<file path="src/rtl/while_loop.sv">
// Handshaked while-loop sequencer: repeatedly requests a condition evaluation and, while it holds,
// a body execution; counts completed bodies and optionally stops at an iteration limit.
module while_loop #(
  parameter int unsigned CNT_W    = 8,
  parameter int unsigned MAX_ITER = 255
) (
  input  logic             clk,
  input  logic             rst,
  input  logic             req,
  output logic             condReq,
  input  logic             condFin,
  input  logic             boolIn,
  output logic             bodyReq,
  input  logic             bodyFin,
  output logic             fin,
  output logic             busy,
  output logic [CNT_W-1:0] iterCount,
  output logic             limitHit
);

  typedef enum logic [2:0] {
    StIdle,
    StCond,
    StWaitCond,
    StBody,
    StWaitBody,
    StDone
  } state_e;

  localparam logic [CNT_W-1:0] IterSat   = '1;
  localparam logic [CNT_W-1:0] IterLimit = CNT_W'(MAX_ITER);

  state_e           state_q, state_d;
  logic [CNT_W-1:0] iter_q, iter_d, iter_inc;
  logic             limit_q, limit_d;

  // Saturating increment so an unlimited loop never wraps the count.
  assign iter_inc = (iter_q == IterSat) ? iter_q : iter_q + CNT_W'(1);

  always_ff @(posedge clk) begin
    if (rst) begin
      state_q <= StIdle;
      iter_q  <= '0;
      limit_q <= 1'b0;
    end else begin
      state_q <= state_d;
      iter_q  <= iter_d;
      limit_q <= limit_d;
    end
  end

  always_comb begin
    state_d = state_q;
    iter_d  = iter_q;
    limit_d = limit_q;
    case (state_q)
      StIdle: begin
        if (req) begin
          state_d = StCond;
          iter_d  = '0;
          limit_d = 1'b0;
        end
      end
      StCond:     state_d = StWaitCond;
      StWaitCond: begin
        if (condFin) state_d = boolIn ? StBody : StDone;
      end
      StBody:     state_d = StWaitBody;
      StWaitBody: begin
        if (bodyFin) begin
          iter_d = iter_inc;
          if ((MAX_ITER != 0) && (iter_inc == IterLimit)) begin
            state_d = StDone;
            limit_d = 1'b1;
          end else begin
            state_d = StCond;
          end
        end
      end
      StDone:     state_d = StIdle;
      default:    state_d = StIdle;
    endcase
  end

  always_comb begin
    condReq   = (state_q == StCond);
    bodyReq   = (state_q == StBody);
    fin       = (state_q == StDone);
    busy      = (state_q != StIdle);
    iterCount = iter_q;
    limitHit  = limit_q;
  end

endmodule
</file>
<file path="config.mk">
export PLATFORM = ihp-sg13g2
export DESIGN_NAME = while_loop
export DESIGN_NICKNAME = d
export VERILOG_FILES = /design/src/rtl/while_loop.sv
export SDC_FILE = /design/constraint.sdc
export NUM_CORES = 1
export LEC_CHECK = 0
export ABC_AREA = 1
export BUFFER_PORTS_ARGS = -buffer_cell sg13g2_buf_1
export CAP_MARGIN = 20
export CORE_AREA = 20 20 83 86
export CTS_CLUSTER_DIAMETER = 120
export DETAILED_ROUTE_END_ITERATION = 8
export DIE_AREA = 0 0 103 106
export MAX_ROUTING_LAYER = Metal4
export PLACE_DENSITY = 0.67
export SLEW_MARGIN = 20
export SYNTH_ARGS = -nofsm -noshare
export SYNTH_HDL_FRONTEND = slang
export SYNTH_SLANG_ARGS = --single-unit
</file>
<file path="constraint.sdc">
create_clock -name clk -period 1.9 [get_ports clk]
set_input_delay 0.475 -clock clk [delete_from_list [all_inputs] [get_ports clk]]
set_output_delay 0.475 -clock clk [all_outputs]
set_load 0.005 [all_outputs]
</file>
<file path="ihp-sg13g2_excerpts/config.mk">
# From ihp-sg13g2/config.mk (excerpt)
# The design's config.mk overrides what is set with ?=.
export DONT_USE_CELLS += \
sg13g2_lgcp_1 \
sg13g2_sighold \
sg13g2_slgcp_1 \
sg13g2_dfrbp_2
export IO_PLACER_V ?= Metal2
export IO_PLACER_H ?= Metal3
export MIN_ROUTING_LAYER    ?= Metal2
export MAX_ROUTING_LAYER    ?= Metal5
</file>
<file path="ihp-sg13g2_excerpts/tech.lef">
# From ihp-sg13g2/lef/sg13g2_tech.lef (excerpt)
LAYER Metal2
  TYPE ROUTING ;
  DIRECTION VERTICAL ;
  PITCH 0.48 ;
  WIDTH 0.20 ;
END Metal2
LAYER Metal3
  TYPE ROUTING ;
  DIRECTION HORIZONTAL ;
  PITCH 0.42 ;
  WIDTH 0.20 ;
END Metal3
LAYER Metal4
  TYPE ROUTING ;
  DIRECTION VERTICAL ;
  PITCH 0.48 ;
  WIDTH 0.20 ;
END Metal4
LAYER Metal5
  TYPE ROUTING ;
  DIRECTION HORIZONTAL ;
  PITCH 0.42 ;
  WIDTH 0.20 ;
END Metal5
# From ihp-sg13g2/lef/sg13g2_stdcell.lef (excerpt)
SITE CoreSite
  CLASS CORE ;
  SIZE 0.48 BY 3.78 ;
END CoreSite
</file>
<file path="ihp-sg13g2_excerpts/setRC.tcl">
# From ihp-sg13g2/setRC.tcl (excerpt)
# kohm/um and pF/um, for estimates until the routed wires are extracted.
set_layer_rc -layer Metal2 -resistance 2.53519E-03 -capacitance 1.69121E-04
set_layer_rc -layer Metal3 -resistance 1.54329E-03 -capacitance 1.82832E-04
set_layer_rc -layer Metal4 -resistance 6.31424E-04 -capacitance 1.66454E-04
set_layer_rc -layer Metal5 -resistance 6.84051E-04 -capacitance 8.57431E-05
set_wire_rc -signal -resistance 2.07259E-03 -capacitance 1.73072E-04
set_wire_rc -clock -resistance 2.48603E-03 -capacitance 1.44812E-04
</file>
<file path="ihp-sg13g2_excerpts/cells.lib">
/* Excerpt of the cell library that the flow read, with its values unchanged. It holds, for a
   selection of cell families, the type with the most instances after synthesis of run 1. Some cells
   of the worst setup path after layout of run 1 are included. Some of that path's arcs have their
   delay table, with only the index points near the path's slews and loads. Other cells, attributes
   and tables are omitted. */
/* ihp-sg13g2/lib/sg13g2_stdcell_typ_1p20V_25C.lib */
library (sg13g2_stdcell_typ_1p20V_25C) {
  delay_model : table_lookup;
  capacitive_load_unit (1,pf);
  leakage_power_unit : "1pW";
  time_unit : "1ns";
  voltage_unit : "1V";
  nom_temperature : 25;
  nom_voltage : 1.2;
  operating_conditions (sg13g2_stdcell_typ_1p20V_25C) {
    process : 1;
    temperature : 25;
    voltage : 1.2;
  }
  lu_table_template (TIMING_DELAY_7x7ds1) {
    variable_1 : input_net_transition;
    variable_2 : total_output_net_capacitance;
  }
  cell (sg13g2_a21oi_2) {
    area : 14.5152;
    pin (Y) {
      direction : "output";
      function : "!((A1*A2)+B1)";
      max_capacitance : 0.6;
      timing () {
        related_pin : "A2";
        timing_sense : negative_unate;
        timing_type : combinational;
        cell_rise (TIMING_DELAY_7x7ds1) {
          index_1 ("0.0186, 0.0966");
          index_2 ("0.001, 0.0468, 0.078");
          values ( \
            "0.0509954, 0.185723, 0.276053", \
            "0.0785486, 0.218856, 0.309313" \
          );
        }
      }
    }
    pin (A1) {
      direction : "input";
      capacitance : 0.00581304;
    }
    pin (A2) {
      direction : "input";
      capacitance : 0.00608028;
    }
    pin (B1) {
      direction : "input";
      capacitance : 0.00564011;
    }
  }
  cell (sg13g2_dfrbpq_1) {
    area : 48.9888;
    cell_leakage_power : 510.516;
    pin (Q) {
      direction : "output";
      function : "IQ";
      max_capacitance : 0.3;
      timing () {
        related_pin : "CLK";
        timing_sense : non_unate;
        timing_type : rising_edge;
        cell_rise (TIMING_DELAY_7x7ds1) {
          index_1 ("0.0186, 0.0966");
          index_2 ("0.001, 0.0234, 0.039, 0.0648");
          values ( \
            "0.156312, 0.221556, 0.264872, 0.336742", \
            "0.193883, 0.259702, 0.303134, 0.374646" \
          );
        }
      }
    }
    pin (CLK) {
      direction : "input";
      capacitance : 0.00276968;
    }
    pin (D) {
      direction : "input";
      capacitance : 0.00141962;
    }
    pin (RESET_B) {
      direction : "input";
      capacitance : 0.00508666;
    }
    ff (IQ,IQN) {
      clear : "RESET_B'";
      clocked_on : "CLK";
      next_state : "D";
    }
  }
  cell (sg13g2_inv_1) {
    area : 5.4432;
    cell_leakage_power : 63.0032;
    pin (Y) {
      direction : "output";
      function : "!(A)";
      max_capacitance : 0.3;
    }
    pin (A) {
      direction : "input";
      capacitance : 0.00286745;
    }
  }
  cell (sg13g2_nand2_1) {
    area : 7.2576;
    cell_leakage_power : 81.2456;
    pin (Y) {
      direction : "output";
      function : "!(A*B)";
      max_capacitance : 0.3;
    }
    pin (A) {
      direction : "input";
      capacitance : 0.00288593;
    }
    pin (B) {
      direction : "input";
      capacitance : 0.00297812;
    }
  }
  cell (sg13g2_nand2_2) {
    area : 10.8864;
    pin (Y) {
      direction : "output";
      function : "!(A*B)";
      max_capacitance : 0.6;
      timing () {
        related_pin : "A";
        timing_sense : negative_unate;
        timing_type : combinational;
        cell_fall (TIMING_DELAY_7x7ds1) {
          index_1 ("0.0186, 0.0966, 0.174");
          index_2 ("0.001, 0.0468, 0.078");
          values ( \
            "0.027759, 0.128487, 0.194985", \
            "0.0486642, 0.169885, 0.237191", \
            "0.0604594, 0.205843, 0.277278" \
          );
        }
      }
    }
    pin (A) {
      direction : "input";
      capacitance : 0.00559162;
    }
    pin (B) {
      direction : "input";
      capacitance : 0.00571313;
    }
  }
  cell (sg13g2_nor2_1) {
    area : 7.2576;
    cell_leakage_power : 82.9235;
    pin (Y) {
      direction : "output";
      function : "!(A+B)";
      max_capacitance : 0.3;
    }
    pin (A) {
      direction : "input";
      capacitance : 0.00304068;
    }
    pin (B) {
      direction : "input";
      capacitance : 0.00291906;
    }
  }
  cell (sg13g2_nor3_2) {
    area : 16.3296;
    pin (Y) {
      direction : "output";
      function : "!(A+B+C)";
      max_capacitance : 0.6;
      timing () {
        related_pin : "C";
        timing_sense : negative_unate;
        timing_type : combinational;
        cell_rise (TIMING_DELAY_7x7ds1) {
          index_1 ("0.0186, 0.0966");
          index_2 ("0.001, 0.0468, 0.078");
          values ( \
            "0.0462979, 0.253526, 0.390759", \
            "0.0695274, 0.282839, 0.420789" \
          );
        }
      }
    }
    pin (A) {
      direction : "input";
      capacitance : 0.00575969;
    }
    pin (B) {
      direction : "input";
      capacitance : 0.0057518;
    }
    pin (C) {
      direction : "input";
      capacitance : 0.00557185;
    }
  }
}
</file>
### Word-level counts from Yosys, hierarchy flattened

Cells that the tools add are included.

* flip-flop bits (word level): 12
* input bits: 6
* word-level logic and storage cells: 35

* add/subtract/negate cells: 1
* equality and inequality tests: 11
* muxes and demuxes: 14
* reductions and logical operators: 6

Operator list (count)
* 2-to-1 mux 8 bit: 3
* == test 8 bit, second input constant: 2
* case mux 8 bit (2 select lines): 1
* 2-to-1 mux 3 bit: 5
* case mux 3 bit (5 select lines): 1
* adder 8 x 1 -> 8 bit, second input constant: 1
* != test 2 bit, second input constant: 4
* == test 3 x 2 -> 1 bit, second input constant: 2
* == test 3 bit, second input constant: 2
* AND reduction 3 bit: 2
* AND reduction 4 bit: 1
* == test 3 x 1 -> 1 bit, second input constant: 1
* zero test 3 bit: 1
* 2-to-1 mux 1 bit: 3
* nonzero test 3 bit: 1
* case mux 1 bit (2 select lines): 1
* nonzero test 2 bit: 1

### Longest topological paths before layout

Gate-level depths: netlist of run 1.

* depth after elaboration: 6
* mapped depth: 10
* depth with buffers taken out: 9

### Worst setup path after synthesis of run 1

OpenSTA, ideal clock, no wires.

* path type: input to register
* start point: input bodyFin
* end point: register state_q[2]
* arrival time: 1036 ps
* path slack: 743 ps
* stages on the path: 7
* buffers on the path: 0
* cells stage by stage: inv_1 a22oi_1 inv_1 nor2_1 inv_1 nor3_1 nor3_2

* word-level cells in the longest chain between the ends: 2

RTL lines
* start, declared: line 14 `input logic bodyFin,`
* != test 2 bit (no line)
* AND reduction 3 bit (no line)
* end signal, assigned: line 42 `state_q <= StIdle;`
* end signal, assigned: line 46 `state_q <= state_d;`
* end, declared: line 33 `state_e state_q, state_d;`

Every way passes these cells.
A chain may end at the register's enable or synchronous reset.

### Worst setup path in the final report of run 1

* start point: register iter_q[0], in the netlist iterCount[0]
* end point: register limit_q, in the netlist limitHit

* word-level cells in the longest chain between the ends: 5
* elaborated cells between the ends (all ways): 6
* those cells by class: add/sub (1); eq/ne (3); mux (1); reduce/logical (1)

RTL lines
* start, declared: line 34 `logic [CNT_W-1:0] iter_q, iter_d, iter_inc;`
* start signal, assigned: line 47 `iter_q <= iter_d;`
* adder 8 x 1 -> 8 bit or == test 8 bit (tied branches): line 38 `assign iter_inc = (iter_q == IterSat) ? iter_q : iter_q + CNT_W'(1);`
* 2-to-1 mux 8 bit *: line 38
* == test 8 bit *: line 72 `if ((MAX_ITER != 0) && (iter_inc == IterLimit)) begin`
* != test 2 bit (no line) *
* AND reduction 4 bit (no line) *
* end signal, assigned: line 48 `limit_q <= limit_d;`
* end, declared: line 35 `logic limit_q, limit_d;`

Mark *: on every way between the ends. The rest lies on a longest branch, timed or not.

### Cells and area after synthesis of run 1, for the excerpt's cell types

Instances and area
* nand2_1: count 27, area of all instances 196.0 um2
* inv_1: count 17, area of all instances 92.5 um2
* dfrbpq_1: count 12, area of all instances 587.9 um2
* nor2_1: count 11, area of all instances 79.8 um2
* nand2_2: count 3, area of all instances 32.7 um2
* nor3_2: count 2, area of all instances 32.7 um2
* a21oi_2: count 1, area of all instances 14.5 um2
* other types (13): count 33, area of all instances 335.6 um2
* all cells: count 106, area of all instances 1371.6 um2

### Cell delays on the worst setup path of the routed design of run 1

Loads are pin plus wire capacitance. Wire resistance can move a delay away from a plain table lookup.

* path type: register to register
* clock arrival at the launching flip-flop: 0.1635 ns

Arc by arc
* dfrbpq_1: timing arc CLK to Q, edge in and out rise to rise, input wire delay 0.0000 ns, slew at the input 0.0658 ns, fanout 6, load 0.0308 pF, cell delay 0.2649 ns, output arrival 0.4284 ns
* nand2_2: timing arc A to Y, edge in and out rise to fall, input wire delay 0.0005 ns, slew at the input 0.1304 ns, fanout 2, load 0.0127 pF, cell delay 0.0873 ns, output arrival 0.5162 ns
* nor3_2: timing arc C to Y, edge in and out fall to rise, input wire delay 0.0001 ns, slew at the input 0.0652 ns, fanout 4, load 0.0169 pF, cell delay 0.1332 ns, output arrival 0.6495 ns
* nand4_1: timing arc A to Y, edge in and out rise to fall, input wire delay 0.0002 ns, slew at the input 0.1400 ns, fanout 7, load 0.0274 pF, cell delay 0.3199 ns, output arrival 0.9696 ns
* nand2_1: timing arc A to Y, edge in and out fall to rise, input wire delay 0.0004 ns, slew at the input 0.3254 ns, fanout 2, load 0.0090 pF, cell delay 0.1192 ns, output arrival 1.0892 ns
* nand3_1: timing arc B to Y, edge in and out rise to fall, input wire delay 0.0001 ns, slew at the input 0.0974 ns, fanout 2, load 0.0100 pF, cell delay 0.1376 ns, output arrival 1.2269 ns
* nor2_2: timing arc B to Y, edge in and out fall to rise, input wire delay 0.0001 ns, slew at the input 0.1105 ns, fanout 2, load 0.0104 pF, cell delay 0.0892 ns, output arrival 1.3162 ns
* nand2_2: timing arc A to Y, edge in and out rise to fall, input wire delay 0.0001 ns, slew at the input 0.0727 ns, fanout 1, load 0.0069 pF, cell delay 0.0570 ns, output arrival 1.3733 ns
* a21oi_2: timing arc A2 to Y, edge in and out fall to rise, input wire delay 0.0000 ns, slew at the input 0.0549 ns, fanout 1, load 0.0030 pF, cell delay 0.0699 ns, output arrival 1.4433 ns

* arrival time: 1.4433 ns
* required time: 1.9478 ns
* path slack: 0.5045 ns

==> results.md, run 1 <==
* Sequential Power Share at 57.6%
* Nets at 145
* Critical R2R Launch: iterCount[0]
* Crit. Startpoint: iterCount[0]
* Worst-path clk slew at about 70 ps
* Power Density at between 400 and 500 nW/um2
* Die Ht at around 110 um
* Final wirelength at about 2.5 mm
* Hold path startpoint: limitHit
* Initial antenna violation count at 0
* Sw power at 0.223 mW
* CP most frequent cell: nand2_2
* Final hold violation count at 0
* Vias in the first global route at between 700 and 800
* Minimum clock period at roughly 1400 ps
* Clock Tree Buf Depth at 2
* TritonCTS clock tree: built
* Register area share after synthesis at between 40% and 50%
* Worst-Skew Late Latency at approximately 160 ps
* Worst Setup End Kind: flop
* Clock network power share at between 10% and 20%
* Die Wd at 103 um
* CP max stage delay at 320 ps
* Gr ovfl total at 0
* Setup Fix Bufs, Post-CTS at 0
* Compound-gate portion of the synthesized area at 14.4%
* Status: finished, final reports clean
* Die Area at 10,900 um2
* Worst Skew at about 0.42 ps
* Global-route wire length before repair at 4.32 mm
* Share of layout cells above drive strength 1 at 7.30%
* Via count at between 700 and 800
* Vias per cell at about 5.3
* Drt wl/cell at between 15 and 20 um
* Largest delay contributor family on the critical path: simple AND/OR/NAND/NOR gates
* CP Capture Point: limitHit
* Worst-path cell chain: nand2_2 -> nor3_2 -> nand4_1 -> nand2_1 -> nand3_1 -> nor2_2 -> nand2_2 -> a21oi_2
* Mapped cell area at approximately 1400 um2
* Crit path max-delay cell type: nand4_1
* Synthesis-to-finish area growth at 16.3%
* CTS sink cnt at 12
* Drt first-iter violations at 35
* Worst path buffer plus inverter count at 0
* Max-fanout violation count at 0
* Reg-to-reg slack, setup at 500 ps
* Largest net degree at the start of global routing at 9
* XOR/XNOR share of the synthesized area at between 2 and 2.5%
* Synthesis-stage register bit count at 12
* Least-Margin Pin Slew at approximately 330 ps
* Syn Area/Cell at between 10 and 15 um2
* Final period util at 73.4%
* Sw Share at about a third
* Final setup viols at 0
* Overall power at between 0.7 and 0.8 mW
* Kind of critical path: flop to flop
* Pins Over Slew Limit at 0
* Comb power frac at 30.8%
* RSZ-0062 raised after global routing: false
* Rows at 16
* Max IR drop VDD at ~2500 uV
* Max FO, Critical Path at 7
* Largest family of logic cells by synthesized area: simple AND/OR/NAND/NOR gates
* Internal at around 0.48 mW
* Slew margin rel. at 87.0%
* DRC viols at 0
* Post-DP HPWL at approximately 2.1 mm
* GPL Wtd Cong at around 0.65
* Critical path depth at 8
* Drt pass-1 iters at 4
* Leak pwr at 136 nW
* Max-Cap Viols at 0
* Starting Density at between 30% and 40%
* Crit start category: flop
* I/O Buffers at 18
* Simple-gate area share of the yosys netlist at a little under a third
* CTS hold repair buffers at 0
* HP Class: flop to flop
* Root buf cell: buf_2
* Synth Instances at approximately 110
* Syn. warnings at 1
* R2r endpoint: limitHit
* N_taps at 0
* ANT cells at 0
* CP Data Required Time at between 1500 and 2000 ps
* Core region area at roughly 3800 um2
* CTS resizes at 0
* IO Pins at 19
* CTS buffer count at 3
* Cell variety after synth at 20
* Gr usage total at under 10%
* Final ANT Viol Nets at 0
* H-tree depth at 1
* Setup Total Neg Slack at 0 ps
* Fraction of synthesized area in multiplexers at 0%
* Reg2reg path depth at 8
* Max Freq at approximately 720 MHz
* Worst EP arrival at between 1000 and 1500 ps
## worst min path at each step
| stage | end | slack [ps] | depth (start not counted) |
|---|---|---|---|
| finish | limitHit | 320 | 2 |
| global route | limitHit | 360 | 2 |
| CTS | limitHit | 330 | 2 |
| detailed placement | limitHit | 310 | 2 |
| global placement | limitHit | 310 | 2 |
| floorplan | limitHit | 290 | 2 |
## state kept, by name, indices dropped and copies added (netlist names)
signal	count
state_q	3
limitHit	1
iterCount	8
## cell usage after synthesis
cell type  instances  area (um2)
nand2_1           27         196
inv_1             17        92.5
dfrbpq_1          12         588
nor2_1            11        79.8
a21oi_1            9        81.6
nor3_1             5        45.4
o21ai_1            4        36.3
a221oi_1           3        43.5
nand2_2            3        32.7
a22oi_1            2        21.7
nand3_1            2        18.1
nor3_2             2        32.7
xnor2_1            2        29.0
a21oi_2            1        14.5
buf_1              1        7.26
buf_4              1        14.5
nand2b_1           1        9.07
nand4_1            1        10.9
nor2_2             1        10.9
tiehi              1        7.26
## through the flow
step	hold slack, ps	setup WS (ps)	std cells	instance area, um2	utilization [%]
after global placement	306	533	134	1570	41.5
after CTS	327	521	137	1590	42.3
final	322	505	137	1590	42.3
after detailed placement	306	532	134	1570	41.5
after global routing	359	408	137	1590	42.3
after floorplan	291	743	117	1450	-
## per-layer routing
layer	share of wire, %	wire [um]	track usage (%)
Metal5	0	0	-
Metal4	2.5	64	0
Metal3	45	1140	5.63
Metal2	52	1320	9.24
## cells in the final DEF (no fill, tap or decap), types with 3 or more instances in the layout
| cell type | netlist | final |
|---|---|---|
| dfrbpq_1 | 12 | 12 |
| buf_2 | 0 | 3 |
| nor2_1 | 11 | 11 |
| a21oi_1 | 9 | 9 |
| a221oi_1 | 3 | 3 |
| nand2_2 | 3 | 3 |
| inv_1 | 17 | 17 |
| nor3_1 | 5 | 5 |
| buf_1 | 1 | 19 |
| nand2_1 | 27 | 27 |
| tiehi | 1 | 12 |
| o21ai_1 | 4 | 4 |
## worst register-to-register path, delay by kind of cell, from the launching register on
family,cells,stage delay [ps]
flip-flops,1,260
AO/OA/AOI/OAI,1,70
AND/OR/NAND/NOR,7,950
## final cells by class
cell class                      instances  area, um2
Clock buffer                            3       27.2
Tie cell                               12       87.1
Fill cell                             262       2180
Multi-Input combinational cell         74        662
Inverter                               17       92.5
Sequential cell                        12        588
Timing Repair Buffer                   19        138
## power by group through the flow
| stage | registers, mW | logic [mW] | clock network [mW] |
|---|---|---|---|
| 3_3_place_gp | 0.412 | 0.213 | 0 |
| 5_1_grt | 0.408 | 0.252 | 0.0983 |
| 3_5_place_dp | 0.412 | 0.215 | 0 |
| 2_1_floorplan | 0.406 | 0.152 | 0 |
| 6_report | 0.405 | 0.217 | 0.0813 |
| 4_1_cts | 0.404 | 0.217 | 0.0873 |
## cells by family (layout without fill, tap and decap cells)
group | after synthesis | in the layout
simple gates | 53 | 53
compound gates | 19 | 19
buf+inv | 19 | 39
flops | 12 | 12
xor+xnor | 2 | 2
other cells | 1 | 12
No activity file was read; power rests on OpenSTA's default activity.
==> run 2: changes to the inputs <==
--- a/config.mk
+++ b/config.mk
@@ -13,7 +13,7 @@
 export DETAILED_ROUTE_END_ITERATION = 8
 export DIE_AREA = 0 0 103 106
 export MAX_ROUTING_LAYER = Metal4
-export PLACE_DENSITY = 0.67
+export PLACE_DENSITY = 0.69
 export SLEW_MARGIN = 20
 export SYNTH_ARGS = -nofsm -noshare
 export SYNTH_HDL_FRONTEND = slang
==> constraint.sdc (replaced) <==
create_clock -name clk -period 1.2 [get_ports clk]
set_input_delay 0.3 -clock clk [delete_from_list [all_inputs] [get_ports clk]]
set_output_delay 0.3 -clock clk [all_outputs]
set_load 0.005 [all_outputs]
==> run 2 against run 1 <==
Effect of this change: clock-buffer cell count did not move; final area rose by 8.8%; sequential cell count did not move; utilization rose by 3.7 points; sequential power rose by 61%; combinational power rose by 84%; critical path type unchanged; critical endpoint is now state_q[2]; highest routed layer unchanged.
==> results.md, run 2 (synthesis gave the netlist of run 1 again) <==
* Die Area at 10,900 um2 (unchanged)
* Power Density at 684 nW/um2 (+55%)
* Pins Over Slew Limit at 0 (unchanged)
* Synthesis-to-finish area growth at 26.5%
* CTS buffer count at 3 (unchanged)
* H-tree depth at 1 (unchanged)
* Crit path max-delay cell type: dfrbpq_2
* CTS hold repair buffers at 0 (unchanged)
* Drt pass-1 iters at 4 (unchanged)
* Commonest non-fill, non-tap cell in the layout: buf_1
* Worst Setup End Kind: flop
* Least-Margin Pin Slew at 180 ps (-145 ps)
* Final setup viols at 0 (unchanged)
* Util after Layout at 46.0% (+3.7 points)
* Sw Share at 31.7% (about the same)
* Final hold violation count at 0 (unchanged)
* Clock network power share at 11.3% (-0.3 points)
* ANT cells at 0 (unchanged)
* Leak pwr at 132 nW (-2.9%)
* CP most frequent cell: nor3_2
* Drt wl/cell at 18.5 um (+0.35%)
* Nets at 157 (+8.3%)
* Commonest cells after routing, fill and taps aside: buf_1 (28), nand2_1 (25), inv_1 (15)
* IO Pins at 19 (unchanged)
* Clock Tree Buf Depth at 2 (unchanged)
* Max-fanout violation count at 0 (unchanged)
* Slew margin rel. at 92.8% (+5.8 points)
* Crit. Startpoint: iterCount[0]
* CP max stage delay at 220 ps (-100 ps)
* Sw power at 0.377 mW (+69%)
* Final wirelength at 2.76 mm (+9.1%)
* N_taps at 0 (unchanged)
* Die Ht at 106 um (unchanged)
* CP Data Required Time at 1250 ps (-700 ps)
* Core region area at 3770 um2 (unchanged)
* Via count at 770 (+6.2%)
* Max Freq at 847 MHz (+18%)
* HP Class: input pin to flop
* Post-DP HPWL at 2.16 mm (+3.2%)
* Minimum clock period at 1180 ps (-215 ps)
* Final ANT Viol Nets at 0 (unchanged)
* GPL Wtd Cong at 0.635 (-2.1%)
* Share of layout cells above drive strength 1 at 19.5% (+12 points)
* Internal at 0.810 mW (+69%)
* Gr usage total at 5.45% (+0.42 points)
* Final instance area at 1730 um2 (+8.8%)
* Max-Cap Viols at 0 (unchanged)
* Largest net degree at the start of global routing at 9 (unchanged)
* Worst-path clk slew at 70 ps (about the same)
* Die Wd at 103 um (unchanged)
* WHS at 284 ps (-37.4 ps)
* Starting Density at 36.3% (unchanged)
* Root buf cell: buf_2
* Initial antenna violation count at 0 (unchanged)
* Status: finished, final reports clean
* Comb power frac at 33.6% (+2.8 points)
* CTS sink cnt at 12 (unchanged)
* Worst-path cell chain: nand2_2 -> nor3_2 -> nand4_1 -> buf_2 -> o21ai_1 -> nand3_1 -> nor2_2 -> nor3_2 -> nor3_2
* Final period util at 98.4% (+25 points)
* Hold path startpoint: req
* DRC viols at 0 (unchanged)
* Sequential Power Share at 55.1% (-2.5 points)
* Max FO, Critical Path at 7 (unchanged)
* TritonCTS clock tree: built
* Setup Total Neg Slack at 0 ps (unchanged)
* Critical R2R Launch: iterCount[0]
* Post-DP Area at 1620 um2 (+3.2%)
* Worst Skew at 1.71 ps (+1.29 ps)
* Gr ovfl total at 0 (unchanged)
* Max reg flops at 8 (unchanged)
* Global-route wire length before repair at 4.54 mm (+5.0%)
* Vias per cell at 5.17 (-2.3%)
* Kind of critical path: flop to flop
* I/O Buffers at 18 (unchanged)
* RSZ-0062 raised after global routing: true
* Max IR drop VDD at 10,500 uV (+320%)
* Vias in the first global route at 770 (+0.65%)
* Crit start category: flop
* Worst EP arrival at 1230 ps (-210 ps)
* Overall power at 1.19 mW (+69%)
* Worst-Skew Late Latency at 170 ps (about the same)
* Drt first-iter violations at 49 (+40%)
* Rows at 16 (unchanged)
==> run 2: cell types whose count changed in the layout (fill, tap and decap cells not counted), sizes merged <==
cell and delta:
buf +12
==> run 2: final timing paths <==
| check | cells past startpoint | slack [ps] | to |
|---|---|---|---|
| hold reg to reg | 2 | 320 | limitHit |
| setup reg to reg | 9 | 20 | state_q[2] |
| setup / recovery | 9 | 20 | state_q[2] |
| hold / removal | 2 | 280 | iterCount[7] |
==> run 2: what timing repair did <==
item | 4_1_cts | 5_1_grt
setup endpoints to repair | 4 | 12
pin swaps | 2 | 3
setup buffers | 3 | 2
resized for setup | 0 | 18
==> run 2: layout make-up <==
cell class                 count  area [um2]
inverter                      17        96.2
timing repair buffer          31         230
multi-input combinational     74         693
clock buffer                   3        27.2
fill                         238        2040
tie                           12        87.1
sequential                    12         601
==> run 2: worst max-delay path: cells and delay by family (launching register included) <==
family / cells / cell delay, ps
compound gates: 1 / 50
buf+inv: 1 / 140
flops: 1 / 220
simple gates: 7 / 640
==> run 2: power by group through the flow <==
| stage | Clock, mW | Combinational (mW) | Sequential (mW) |
|---|---|---|---|
| floorplan | 0 | 0.241 | 0.643 |
| detailed placement | 0 | 0.348 | 0.653 |
| global route | 0.159 | 0.466 | 0.659 |
| global placement | 0 | 0.343 | 0.650 |
| CTS | 0.143 | 0.383 | 0.641 |
| finish | 0.135 | 0.399 | 0.654 |
==> run 2: metrics by stage <==
| step | setup WS [ps] | std cells |
|---|---|---|
| after global placement | 9.28 | 141 |
| after global routing | -56.2 | 149 |
| after detailed placement | -41.7 | 141 |
| final | 19.0 | 149 |
| after CTS | 5.25 | 147 |
| after floorplan | 96.6 | 117 |
==> run 2: metal layers <==
layer   routed length, um  part of all wire, %  vias to the layer above  GRT usage, %
Metal1                  -                    -                      428             -
Metal2               1530                   55                      320          10.9
Metal3               1160                   42                       22          5.50
Metal4                 64                  2.3                        0             0
Metal5                  0                    0                        -             -
==> run 3: changes to the inputs <==
--- a/config.mk
+++ b/config.mk
@@ -6,14 +6,17 @@
 export NUM_CORES = 1
 export LEC_CHECK = 0
 export ABC_AREA = 1
-export BUFFER_PORTS_ARGS = -buffer_cell sg13g2_buf_1
+export BUFFER_PORTS_ARGS = -buffer_cell sg13g2_buf_2
 export CAP_MARGIN = 20
-export CORE_AREA = 20 20 83 86
+export CELL_PAD_IN_SITES_DETAIL_PLACEMENT = 1
+export CELL_PAD_IN_SITES_GLOBAL_PLACEMENT = 2
+export CORE_ASPECT_RATIO = 1.2
+export CORE_MARGIN = 20
+export CORE_UTILIZATION = 29
 export CTS_CLUSTER_DIAMETER = 120
 export DETAILED_ROUTE_END_ITERATION = 8
-export DIE_AREA = 0 0 103 106
 export MAX_ROUTING_LAYER = Metal4
-export PLACE_DENSITY = 0.69
+export PLACE_DENSITY = 0.86
 export SLEW_MARGIN = 20
 export SYNTH_ARGS = -nofsm -noshare
 export SYNTH_HDL_FRONTEND = slang
==> run 3 against run 2 <==
Effect of this change: utilization decreased by 6.2 points; wire length increased by 11%; via count increased by 1.2%; sequential share of layout area decreased by 1.4 points; critical path depth unchanged; final area increased by 2.8%; largest power group unchanged; highest routed layer unchanged.
==> results.md, run 3 (synthesis gave the netlist of run 1 again) <==
* ANT cells at 0 (unchanged)
* Initial antenna violation count at 0 (unchanged)
* Hold path startpoint: req
* DRC viols at 0 (unchanged)
* Root buf cell: buf_4
* Max Freq at 837 MHz (-1.1%)
* TritonCTS clock tree: built
* Post-DP HPWL at 2.52 mm (+17%)
* CTS hold repair buffers at 0 (unchanged)
* Nets at 159 (+1.3%)
* Worst-path clk slew at 50 ps (-20 ps)
* GPL Wtd Cong at 0.576 (-9.3%)
* WHS at 274 ps (-10.8 ps)
* Max IR drop VDD at 9190 uV (-12%)
* Final setup viols at 0 (unchanged)
* WL Metal3 at 1.09 mm (-6.3%)
* Pre-CTS WS at -1.71 ps (+39.9 ps)
* Setup Total Neg Slack at 0 ps (unchanged)
* Worst-Skew Late Latency at 170 ps (about the same)
* Sequential Area at 593 um2 (-1.2%)
* Area of the multi-input gates at 689 um2 (-0.52%)
* Hold depth at 2 (unchanged)
* Worst EP arrival at 1240 ps (about the same)
* Die Ht at 115 um (+8.8%)
* Pins Over Slew Limit at 0 (unchanged)
* Max-fanout violation count at 0 (unchanged)
* Final hold violation count at 0 (unchanged)
* Via count at 779 (+1.2%)
* Clock Tree Buf Depth at 2 (unchanged)
* Overall power at 1.27 mW (+6.9%)
* Die Area at 11,900 um2 (+8.6%)
* Least-Margin Pin Slew at 176 ps (-4.55 ps)
* N_taps at 0 (unchanged)
* H-tree depth at 1 (unchanged)
* Share of layout cells above drive strength 1 at 26.5% (+7.0 points)
* Max reg flops at 8 (unchanged)
* Die Wd at 103 um (-0.21%)
* Core region area at 4480 um2 (+19%)
* Reg-to-reg slack, setup at 6 ps (about the same)
* Slew margin rel. at 93.0% (+0.18 points)
* Crit start category: flop
* Metal2 Routed Length at 1.93 mm (+27%)
* Fill cells at 358 (+50%)
* RSZ-0062 raised after global routing: true
* Power Density at 712 nW/um2 (+4.0%)
* Vias per cell at 5.16 (-0.17%)
* Largest net degree at the start of global routing at 8 (-1)
* Gr usage total at 5.27% (-0.19 points)
* CTS sink cnt at 12 (unchanged)
* Post-DP Area at 1680 um2 (+3.9%)
* Worst Setup End Kind: flop
* Drt pass-1 iters at 4 (unchanged)
* Critical R2R Launch: iterCount[0]
* Final wirelength at 3.05 mm (+11%)
* Starting Density at 30.6% (-5.7 points)
* Max FO, Critical Path at 5 (-2)
* CTS buffer count at 3 (unchanged)
* Setup slack after layout at 5.54 ps (-13.5 ps)
* Minimum clock period at 1190 ps (+13.5 ps)
* CP Data Required Time at 1250 ps (about the same)
* Synthesis-to-finish area growth at 30.0%
* Gr ovfl total at 0 (unchanged)
* Drt first-iter violations at 36 (-27%)
* Status: finished, final reports clean
* Final instance area at 1780 um2 (+2.8%)
* Worst Skew at 2.37 ps (+0.660 ps)
* Vias in the first global route at 840 (+9.1%)
* Commonest non-fill, non-tap cell in the layout: nand2_1
* Kind of critical path: flop to flop
* Rows at 19 (+3)
* Final period util at 99.5% (+1.1 points)
* Max-Cap Viols at 0 (unchanged)
* Final ANT Viol Nets at 0 (unchanged)
* HP Class: input pin to flop
* Reg2reg path depth at 9 (unchanged)
* R2r endpoint: state_q[2]
* Leak pwr at 157 nW (+19%)
* Global-route wire length before repair at 4.98 mm (+9.8%)
* Metal4 wire len at 26 um (-59%)
* IO Pins at 19 (unchanged)
* Drt wl/cell at 20.2 um (+9.2%)
* Commonest cells after routing, fill and taps aside: nand2_1 (23), buf_2 (20), inv_1 (16)
* Hold Path Sink: iterCount[7]
* I/O Buffers at 18 (unchanged)
[run 3: cell count changes in the layout (fill, tap and decap cells not counted), sizes merged]
cell,before,now
buf,34,36
[run 3: layer usage]
| layer | up-vias | track usage, % | part of all wire, % |
|---|---|---|---|
| Metal1 | 431 | - | - |
| Metal5 | - | - | 0 |
| Metal4 | 0 | 0 | 0.85 |
| Metal3 | 6 | 4.96 | 36 |
| Metal2 | 342 | 10.9 | 63 |
[run 3: metrics by stage]
stage                     cells  util (%)
after floorplan             117         -
after global placement      145      37.5
after detailed placement    145      37.5
after CTS                   150      38.9
after global routing        151      39.8
final                       151      39.8
[run 3: what timing repair did]
action	CTS	global route
setup endpoints to repair	1	4
pin swaps	0	4
setup buffers	2	1
gates resized for setup	0	10
hold endpoints to repair	0	0
[run 3: layout make-up]
| class | count | area share, % |
|---|---|---|
| Multi-Input combinational cell | 74 | 38.7 |
| Sequential cell | 12 | 33.3 |
| Timing Repair Buffer | 33 | 15.5 |
| Inverter | 17 | 5.29 |
| Tie cell | 12 | 4.88 |
| Clock buffer | 3 | 2.44 |
[run 3: worst max path at each step]
| stage | endpoint | from | cells past startpoint | slack [ps] |
|---|---|---|---|---|
| global route | state_q[2] | iterCount[0] | 9 | -90 |
| finish | state_q[2] | iterCount[0] | 9 | 6 |
| floorplan | limitHit | iterCount[0] | 9 | 100 |
| CTS | iterCount[7] | iterCount[2] | 9 | 40 |
| detailed placement | state_q[2] | iterCount[2] | 8 | -2 |
| global placement | limitHit | iterCount[6] | 9 | 60 |
[run 3: report_power, final]
part,internal [mW],switching [mW],total [mW]
clock network,0.0922,0.0893,0.182
logic,0.169,0.277,0.445
registers,0.611,0.0312,0.642
[run 3: worst max-delay path, stage by stage, from the launching register on]
cell and delay [ps]:
dfrbpq_2 200, nand2_2 70, nor3_2 120, nand4_1 120, buf_2 130, a21oi_2 60, nand3_1 130, nor2_2 110
nor3_2 50, nor3_2 80
